## config.mk

```make
export PLATFORM = ihp-sg13g2
export DESIGN_NAME = stream_eot_fifo
export DESIGN_NICKNAME = d
export VERILOG_FILES = /design/src/rtl/stream_eot_fifo.sv
export SDC_FILE = /design/constraint.sdc
export NUM_CORES = 1
export LEC_CHECK = 0
export CORE_ASPECT_RATIO = 1.2
export CORE_MARGIN = 22
export CORE_UTILIZATION = 60
export CTS_BUF_LIST = sg13g2_buf_2 sg13g2_buf_4 sg13g2_buf_8
export CTS_CLUSTER_DIAMETER = 60
export DETAILED_ROUTE_END_ITERATION = 16
export DONT_BUFFER_PORTS = 1
export GPL_TIMING_DRIVEN = 0
export PLACE_DENSITY = 0.9
export SLEW_MARGIN = 25
export SYNTH_ARGS = -nofsm -noshare
export SYNTH_HDL_FRONTEND = slang
export SYNTH_SLANG_ARGS = --single-unit
```

## constraint.sdc

```tcl
create_clock -name ap_clk -period 1.2 [get_ports ap_clk]
set_input_delay 0.24 -clock ap_clk [delete_from_list [all_inputs] [get_ports ap_clk]]
set_output_delay 0.24 -clock ap_clk [all_outputs]
set_load 0.01 [all_outputs]
```

## src/rtl/stream_eot_fifo.sv

```systemverilog
// First-word-fall-through FIFO for streams carrying an end-of-transaction flag per token.
// Flags are registered from next-state occupancy; no bypass when empty, no pass-through when full.
module stream_eot_fifo #(
  parameter int DATA_WIDTH = 32,
  parameter int DEPTH      = 4,
  parameter int ADDR_WIDTH = $clog2(DEPTH)
) (
  input  logic                  ap_clk,
  input  logic                  ap_rst_n,
  input  logic [DATA_WIDTH-1:0] if_din,
  input  logic                  if_din_eot,
  input  logic                  if_write,
  output logic                  if_full_n,
  output logic [DATA_WIDTH-1:0] if_dout,
  output logic                  if_dout_eot,
  output logic                  if_empty_n,
  input  logic                  if_read,
  output logic [ADDR_WIDTH:0]   if_count
);

  localparam logic [ADDR_WIDTH:0] FULL_CNT = (ADDR_WIDTH+1)'(DEPTH);

  logic [DATA_WIDTH:0]   mem_q [DEPTH];
  logic [ADDR_WIDTH-1:0] wr_ptr_q, wr_ptr_d;
  logic [ADDR_WIDTH-1:0] rd_ptr_q, rd_ptr_d;
  logic [ADDR_WIDTH:0]   count_q, count_d;
  logic                  full_n_q, empty_n_q;
  logic                  wr_acc, rd_acc;

  assign wr_acc = if_write && full_n_q;
  assign rd_acc = if_read  && empty_n_q;

  always_comb begin
    wr_ptr_d = wr_ptr_q;
    rd_ptr_d = rd_ptr_q;
    count_d  = count_q;
    if (wr_acc) wr_ptr_d = wr_ptr_q + ADDR_WIDTH'(1);
    if (rd_acc) rd_ptr_d = rd_ptr_q + ADDR_WIDTH'(1);
    case ({wr_acc, rd_acc})
      2'b10:   count_d = count_q + (ADDR_WIDTH+1)'(1);
      2'b01:   count_d = count_q - (ADDR_WIDTH+1)'(1);
      default: count_d = count_q;
    endcase
  end

  // full_n stays low through reset so nothing is accepted until the first edge after release
  always_ff @(posedge ap_clk or negedge ap_rst_n) begin
    if (!ap_rst_n) begin
      wr_ptr_q  <= '0;
      rd_ptr_q  <= '0;
      count_q   <= '0;
      full_n_q  <= 1'b0;
      empty_n_q <= 1'b0;
    end else begin
      wr_ptr_q  <= wr_ptr_d;
      rd_ptr_q  <= rd_ptr_d;
      count_q   <= count_d;
      full_n_q  <= (count_d != FULL_CNT);
      empty_n_q <= (count_d != '0);
    end
  end

  always_ff @(posedge ap_clk) begin
    if (wr_acc) mem_q[wr_ptr_q] <= {if_din_eot, if_din};
  end

  assign if_dout     = mem_q[rd_ptr_q][DATA_WIDTH-1:0];
  assign if_dout_eot = mem_q[rd_ptr_q][DATA_WIDTH];
  assign if_empty_n  = empty_n_q;
  assign if_full_n   = full_n_q;
  assign if_count    = count_q;

endmodule
```

==> flow_metrics.tcl, run 1 <==
set metrics [dict create \
    synth_seq_cells 141 \
    drive_gt1_share_pct 17.7 \
    dp_hpwl_mm 13.8 \
    ant_nets 0 \
    startpoint_type "flop" \
    leakagePower_nw 402 \
    antennaDiodeCount 0 \
    tns_ns -1.38 \
    finalCriticalPeriod_ns 1.28 \
    crit_required_ns 0.96 \
    cap_violations 0 \
    drt_pass1_iterations 4 \
    yosysWarnings 1 \
    clock-skew-final_ns 0.00476 \
    rsz0062_at_grt "true" \
    peakVddDrop_mv 24.2 \
    fin_crit_sh_pct 107 \
    detail_route.vias_per_cell 5.79 \
    cp_common_cell "buf_8" \
    cts.sinks 141 \
    worstReg2RegEnd "mem_q[3][6]" \
    total_power_mw 21.4 \
    outcome "finished, violations left" \
    netlist_area_um2 11500 \
    synth_top_cell_area_share_pct 60.2 \
    clock_latency_ns 0.30 \
    fillers 641 \
    fmax_mhz 781 \
    hold_ws_ns 0.0367 \
    synthCells 364 \
    yosysUniqueCellTypes 24 \
    multiInputGateArea_um2 3980 \
    io-pin-count 75 \
    cp_max_fo 6 \
    r2r.worst_path.cells 6 \
    vias 3408 \
    clkTransAtPathRegs_ns 0.03 \
    worstPathCellList "buf_8, buf_1, buf_8, mux4_1" \
    violations "max-fanout violations, negative setup slack" \
    die_w_um 170 \
    grt_overflow 0 \
    synth_ff_type "dfrbpq_1" \
    routabilityCongestion 0.506 \
    synth.area.top_cells "dfrbpq_1 (60%), mux2_1 (21%), mux4_1 (11%), buf_16 (2.0%), buf_8 (1.6%)" \
    clk_path_buf_depth 3 \
    grt_pass1_wl_mm 29.2 \
    r2r-start "if_full_n" \
    startpoint "rd_ptr_q[0]" \
    slew-limit-headroom_pct 92.5 \
    worst_slack_ns -0.0797 \
    critical_path.endpoint "if_dout_eot" \
    crit_path_end_kind "primary output" \
    criticalPathCategory "flop to primary output" \
    final-hold-violation-count 0 \
    yosysMostFrequentCell "dfrbpq_1" \
    wl_per_cell_um 32.7 \
    area_growth_pct 24.7 \
    crit_slowest_cell "mux4_1" \
    ys_top_cells_by_count "dfrbpq_1 (141), mux2_1 (132), mux4_1 (33), buf_4 (8), buf_8 (8)" \
    drt_iter0_drc 147 \
    regArea_um2 6910 \
    grtUsageTotal_pct 7.94 \
    coreArea_um2 18500 \
    grt_pass1_vias 3850 \
    drc 0 \
    setup_viol 31 \
    dieHeight_um 196 \
    finalMaxSlewViolations 0 \
    cts_tree "built" \
    syn_area_per_cell_um2 31.5 \
    cts_hold_buf 0 \
    ys_seq_area_share_pct 60.2 \
    r2r_slack_ns 0.07 \
    cts_inserted_buffers 49 \
    max_stage_delay_ns 0.28 \
    cts.htree.levels 5 \
    root_buffer "buf_8" \
    p_per_area_nw_per_um2 1490 \
    taps 0 \
    nNetsFinal 615 \
    yosys.area.top_type "dfrbpq_1" \
    die-area_um2 33300 \
    fanout_violations 1 \
    start_util_pct 61.9 \
    antenna_found_initial 0 \
    num_rows 39 \
    grt_max_degree 17 \
    io_buffers 0 \
    worstHoldPathType "primary input to asynchronous set/reset pin" \
    tightest_slew_ns 0.188 \
    cp.arrival_ns 1.04 \
    drt-total-wl_mm 19.3 \
]
==> metrics by stage <==
| stage | worst slack (ns) | instances | instance area (µm²) | util [%] |
|---|---|---|---|---|
| 5_1_grt | -0.131 | 589 | 14300 | 77.2 |
| 3_3_place_gp | 0.0852 | 495 | 12400 | 67.0 |
| 3_5_place_dp | -0.255 | 514 | 12600 | 67.8 |
| 6_report | -0.0797 | 589 | 14300 | 77.2 |
| 2_1_floorplan | 0.226 | 495 | 12400 | - |
| 4_1_cts | -0.0972 | 582 | 14200 | 76.4 |
==> power breakdown <==
group | internal, mW | switching, mW
combinational | 4.02 | 2.23
sequential | 9.67 | 0.929
clock | 3.01 | 1.50
==> sequential cells by signal (all words and copies together), names as in the netlist <==
register and flops:
mem_q 132, if_count 3, rd_ptr_q 2, wr_ptr_q 2, if_empty_n 1, if_full_n 1
==> logic make-up after synthesis <==
logic type      share of synthesized area, %
flops                                   60.2
xor+xnor                                1.01
simple gates                            1.36
other cells                           0.0632
compound gates                         0.521
mux                                     31.8
buf+inv                                 5.03
==> final cells by class <==
type	count	share of cell area, %
Sequential cell	141	48.3
Tie cell	132	6.70
Buffer	24	4.77
Multi-Input combinational cell	195	27.8
Clock buffer	49	8.08
Inverter	2	0.0761
Clock inverter	13	0.495
Timing Repair Buffer	33	3.74
==> how the worst min path moves through the flow <==
stage	endpoint	slack (ns)	cells past startpoint
after global routing	if_count[2]	0.02	0
final	if_empty_n	0.04	0
after global placement	mem_q[1][16]	0.31	1
after floorplan	mem_q[1][10]	0.30	1
after detailed placement	mem_q[2][17]	0.31	1
after CTS	if_count[2]	0.03	0
==> worst max-delay path, delay by kind of cell, from the launching register on <==
kind,cells,cell delay [ns]
buf+inv,3,0.28
flops,1,0.18
mux,1,0.28
==> cell usage in the layout, fill, tap and decap left out, types with 3 or more instances in the layout <==
cell type	n
dfrbpq_1	139
buf_1	10
tiehi	132
buf_8	65
buf_2	4
inv_1	15
a22oi_1	3
buf_16	11
buf_4	16
mux2_1	132
xnor2_1	7
nor2_1	4
a21oi_1	3
mux4_1	33
==> repair_timing <==
item | in CTS | in global routing
cloned | 0 | 0
pin swaps | 0 | 1
setup buffers | 7 | 7
gates resized for setup | 47 | 15
setup endpoints to repair | 126 | 106
==> routing by layer <==
metal	share of wire [%]	routed length, µm	track usage [%]
Metal2	58	11300	20.7
Metal3	41	7920	12.0
Metal4	0.45	87	0
Metal5	0	0	0
(Power assumes the default switching activity.)
==> run 2, diff against run 1 <==
--- a/config.mk
+++ b/config.mk
@@ -7,13 +7,14 @@
 export LEC_CHECK = 0
 export CORE_ASPECT_RATIO = 1.2
 export CORE_MARGIN = 22
-export CORE_UTILIZATION = 60
+export CORE_UTILIZATION = 55
 export CTS_BUF_LIST = sg13g2_buf_2 sg13g2_buf_4 sg13g2_buf_8
 export CTS_CLUSTER_DIAMETER = 60
 export DETAILED_ROUTE_END_ITERATION = 16
 export DONT_BUFFER_PORTS = 1
 export GPL_TIMING_DRIVEN = 0
-export PLACE_DENSITY = 0.9
+export PLACE_DENSITY = 0.84
+export SKIP_CTS_REPAIR_TIMING = 1
 export SLEW_MARGIN = 25
 export SYNTH_ARGS = -nofsm -noshare
 export SYNTH_HDL_FRONTEND = slang
==> run 2 against run 1 <==
Highest routed layer unchanged. The flow still finishes with violations (max-fanout violations, negative setup slack). Critical endpoint is now if_dout[0]. Largest cell class unchanged. Global-route usage decreased by 0.58 points. Utilization decreased by 7.1 points. Setup slack improved by 0.0076 ns. Largest power group unchanged.
==> flow_metrics.tcl, run 2 (synthesized netlist as in run 1, its figures left out) <==
set metrics [dict create \
    outcome "finished, violations left" \
    violations "max-fanout violations, negative setup slack" \
    finalCriticalPeriod_ns 1.27 \
    tns_ns -1.40 \
    power_frac_seq_pct 49.6 \
    cts_tree "built" \
    coreArea_um2 20400 \
    crit_required_ns 0.96 \
    dp.cells 514 \
    die-area_um2 35600 \
    drc 0 \
    critical_path.endpoint "if_dout[0]" \
    swShare_pct 21.9 \
    cts.sinks 141 \
    final_common_cell "dfrbpq_1" \
    p_clk_share_pct 21.3 \
    clk_path_buf_depth 3 \
    ant_nets 0 \
    largest_reg_flops 132 \
    grt_pass1_wl_mm 29.0 \
    worstReg2RegEnd "mem_q[3][27]" \
    start_util_pct 56.3 \
    p_int_mw 16.7 \
    grtUsageTotal_pct 7.36 \
    wl_per_cell_um 32.8 \
    worst_slack_ns -0.0721 \
    r2r-start "if_full_n" \
    cts.htree.levels 5 \
    cp_max_fo 8 \
    criticalPathCategory "flop to primary output" \
    total_power_mw 21.3 \
    leakagePower_nw 518 \
    clock_latency_ns 0.30 \
    num_rows 41 \
    placement.cell_area_um2 12600 \
    area_growth_pct 24.5 \
    r2r_slack_ns 0.06 \
    crit_path_end_kind "primary output" \
    vias 3466 \
    drt_pass1_iterations 4 \
    cap_violations 0 \
    p_sw_mw 4.68 \
    startpoint_type "flop" \
    grt_pass1_vias 3828 \
    io-pin-count 75 \
    r2r.worst_path.cells 6 \
    antennaDiodeCount 0 \
    peakVddDrop_mv 35.4 \
    p_comb_share_pct 29.1 \
    slew-limit-headroom_pct 92.0 \
    fanout_violations 1 \
    drive_gt1_share_pct 17.4 \
    fin_crit_sh_pct 106 \
    fin_area_um2 14300 \
    drt-total-wl_mm 19.4 \
    setup_viol 32 \
    antenna_found_initial 0 \
    root_buffer "buf_8" \
    dp_hpwl_mm 14.3 \
    layout_common_cells "dfrbpq_1 (139), mux2_1 (132), tiehi (132)" \
    nNetsFinal 617 \
    io_buffers 0 \
    worstHoldPathType "primary input to asynchronous set/reset pin" \
    taps 0 \
    grt_overflow 0 \
    clock-skew-final_ns 0.00613 \
    fmax_mhz 786 \
    finalMaxSlewViolations 0 \
    startpoint "rd_ptr_q[0]" \
    tightest_slew_ns 0.200 \
    cp.arrival_ns 1.03 \
    rsz0062_at_grt "true" \
    dieHeight_um 202 \
    largest-register "mem_q" \
    p_per_area_nw_per_um2 1490 \
    instances_no_fill 591 \
    final-hold-violation-count 0 \
    detail_route.vias_per_cell 5.86 \
    drt_iter0_drc 171 \
    cts_inserted_buffers 49 \
    die_w_um 176 \
    grt_max_degree 17 \
    routabilityCongestion 0.525 \
    clkTransAtPathRegs_ns 0.03 \
]
## run 2: cell count changes in the layout (fill, tap and decap cells not counted)
cell,before,now
buf_1,10,13
buf_2,4,6
buf_8,65,63
buf_4,16,15
## run 2: final cells by class
| cell class | count | area [µm²] |
|---|---|---|
| plain buffers | 24 | 671 |
| clock buffers | 49 | 1160 |
| clock inverters | 13 | 70.8 |
| fillers | 791 | 6100 |
| inverters | 2 | 10.9 |
| multi-input cells | 195 | 3980 |
| flip-flops and latches | 141 | 6910 |
| tie cells | 132 | 958 |
| repair buffers | 35 | 524 |
## run 2: worst max-delay path: stages (launching register included)
cell and delay [ns]:
dfrbpq_1 0.18, buf_8 0.10, buf_16 0.08, buf_16 0.08, mux4_1 0.28
## run 2: worst min-delay path by stage
stage | startpoint | to | slack, ns | cells after the start
detailed placement | mem_q[0][9] | mem_q[0][9] | 0.31 | 1
CTS | ap_rst_n | if_count[2] | 0.03 | 0
finish | ap_rst_n | if_count[2] | 0.03 | 0
global placement | mem_q[1][20] | mem_q[1][20] | 0.31 | 1
floorplan | mem_q[1][10] | mem_q[1][10] | 0.30 | 1
global route | ap_rst_n | if_count[2] | 0.01 | 0
## run 2: metrics by stage
step	setup WS [ns]	hold WS (ns)	util (%)
final	-0.0721	0.0348	70.1
after global routing	-0.116	0.0131	70.1
after CTS	-0.560	0.0285	67.7
after detailed placement	-0.234	0.310	61.6
after global placement	0.0848	0.308	61.0
after floorplan	0.226	0.298	-
## run 2: power groups by stage
stage	combinational (mW)	sequential, mW	clock, mW
after floorplan	4.60	10.3	0
after global placement	5.39	10.5	0
after detailed placement	5.62	10.6	0
after CTS	5.67	10.6	4.57
after global routing	6.61	10.8	4.81
final	6.21	10.6	4.55
## run 2: metal layers
metal   GRT usage, %  wire (µm)  part of all wire, %  vias to the layer above
Metal1             -          -                    -                     1818
Metal2          19.0      11000                   57                     1623
Metal3          11.3       8270                   43                       25
Metal4             0        160                 0.82                        0
Metal5             0          0                    0                        -
==> run 3, diff against run 2 <==
--- a/config.mk
+++ b/config.mk
@@ -14,6 +14,7 @@
 export DONT_BUFFER_PORTS = 1
 export GPL_TIMING_DRIVEN = 0
 export PLACE_DENSITY = 0.84
+export RECOVER_POWER = 50
 export SKIP_CTS_REPAIR_TIMING = 1
 export SLEW_MARGIN = 25
 export SYNTH_ARGS = -nofsm -noshare
==> run 3 against run 2 <==
The flow still finishes with violations (max-fanout violations, negative setup slack). Combinational power about the same. Clock power hardly changed. Sequential share of layout area is essentially flat. Critical path type unchanged. Cell count stayed put. Critical path depth unchanged. Non-clock buffer count is the same. Wire length about the same. Clock-buffer cell count stayed put. Sequential cell count did not move. Largest cell class unchanged.
==> flow_metrics.tcl, run 3 (synthesized netlist as in run 1, its figures left out) <==
set metrics [dict create \
    outcome "finished, violations left" \
    violations "max-fanout violations, negative setup slack" \
    grt_pass1_wl_mm 29.0 \
    drive_gt1_share_pct 17.1 \
    regArea_um2 6910 \
    coreArea_um2 20400 \
    cp_common_cell "buf_16" \
    clkTransAtPathRegs_ns 0.03 \
    antenna_found_initial 0 \
    area_growth_pct 24.4 \
    dp_hpwl_mm 14.3 \
    crit_path_end_kind "primary output" \
    leakagePower_nw 518 \
    drt_pass1_iterations 4 \
    finalMaxSlewViolations 0 \
    io_buffers 0 \
    fin_crit_sh_pct 106 \
    crit_required_ns 0.96 \
    cts_inserted_buffers 49 \
    grt_overflow 0 \
    fin_util_pct 70.1 \
    clk_path_buf_depth 3 \
    cp_max_fo 8 \
    tightest_slew_ns 0.200 \
    cts.sinks 141 \
    vias 3473 \
    fmax_mhz 787 \
    fillers 790 \
    cp.arrival_ns 1.03 \
    largest_reg_flops 132 \
    cts.htree.levels 5 \
    power_frac_seq_pct 49.6 \
    p_int_mw 16.7 \
    grt_max_degree 17 \
    cap_violations 0 \
    start_util_pct 56.3 \
    clock-skew-final_ns 0.00632 \
    swShare_pct 21.9 \
    fanout_violations 1 \
    grtUsageTotal_pct 7.36 \
    io-pin-count 75 \
    hold_ws_ns 0.0352 \
    max_stage_delay_ns 0.28 \
    r2r-start "if_full_n" \
    routabilityCongestion 0.525 \
    finalCriticalPeriod_ns 1.27 \
    layout_common_cells "dfrbpq_1 (139), mux2_1 (132), tiehi (132)" \
    nNetsFinal 617 \
    die-area_um2 35600 \
    die_w_um 176 \
    root_buffer "buf_8" \
    peakVddDrop_mv 35.4 \
    drt_iter0_drc 174 \
    num_rows 41 \
    taps 0 \
    detail_route.vias_per_cell 5.88 \
    p_comb_share_pct 29.0 \
    grt_pass1_vias 3828 \
    p_clk_share_pct 21.3 \
    worstReg2RegEnd "mem_q[2][17]" \
    worst_slack_ns -0.0700 \
    worstHoldPathType "primary input to asynchronous set/reset pin" \
    fin_area_um2 14300 \
    antennaDiodeCount 0 \
    rsz0062_at_grt "true" \
    worstPathCellList "buf_8, buf_16, buf_16, mux4_1" \
    drc 0 \
    final_common_cell "dfrbpq_1" \
    largest-register "mem_q" \
    final-hold-violation-count 0 \
    cts_tree "built" \
    clock_latency_ns 0.30 \
    post-place-ws_ns -0.234 \
    r2r.worst_path.cells 6 \
    slew-limit-headroom_pct 92.0 \
    setup_viol 32 \
    criticalPathCategory "flop to primary output" \
    placement.cell_area_um2 12600 \
    dieHeight_um 202 \
    drt-total-wl_mm 19.4 \
    p_sw_mw 4.67 \
    r2r_slack_ns 0.02 \
    multiInputGateArea_um2 3980 \
    ant_nets 0 \
    p_per_area_nw_per_um2 1490 \
    crit_slowest_cell "mux4_1" \
    wl_per_cell_um 32.8 \
    startpoint_type "flop" \
    total_power_mw 21.3 \
]
## run 3: power by group through the flow
stage	registers (mW)	clock network [mW]	logic (mW)
after detailed placement	10.6	0	5.62
after floorplan	10.3	0	4.60
final	10.6	4.55	6.19
after global routing	10.8	4.81	6.61
after CTS	10.6	4.57	5.67
after global placement	10.5	0	5.39
## run 3: worst max path at each step
stage,from,to,slack (ns),depth (start not counted)
after detailed placement,rd_ptr_q[0],if_dout[13],-0.23,4
after global placement,rd_ptr_q[1],if_dout[17],0.08,3
after CTS,rd_ptr_q[0],if_dout[13],-0.56,4
after global routing,rd_ptr_q[0],if_dout[13],-0.12,4
final,rd_ptr_q[0],if_dout[0],-0.07,4
after floorplan,rd_ptr_q[0],if_dout[0],0.23,3
## run 3: worst max-delay path: cells and delay by family (launching register included)
family	cells	cell delay, ns
flops	1	0.18
mux	1	0.28
buf+inv	3	0.26
## run 3: per-layer routing
layer / global-route usage, % / routed length [µm] / vias up
Metal2: 19.0 / 10900 / 1631
Metal4: 0 / 151 / 0
Metal3: 11.3 / 8320 / 26
Metal5: 0 / 0 / -
Metal1: - / - / 1816
## run 3: final cells by class
class | count | area share [%]
inverters | 2 | 0.0762
flip-flops and latches | 141 | 48.4
plain buffers | 24 | 4.70
clock inverters | 13 | 0.495
tie cells | 132 | 6.71
clock buffers | 49 | 8.09
multi-input cells | 195 | 27.9
repair buffers | 35 | 3.67
## run 3: stage by stage
step | instances | setup TNS, ns
2_1_floorplan | 495 | 0
3_3_place_gp | 495 | 0
3_5_place_dp | 514 | -17.24
4_1_cts | 576 | -27.64
5_1_grt | 591 | -5.79
6_report | 591 | -1.32
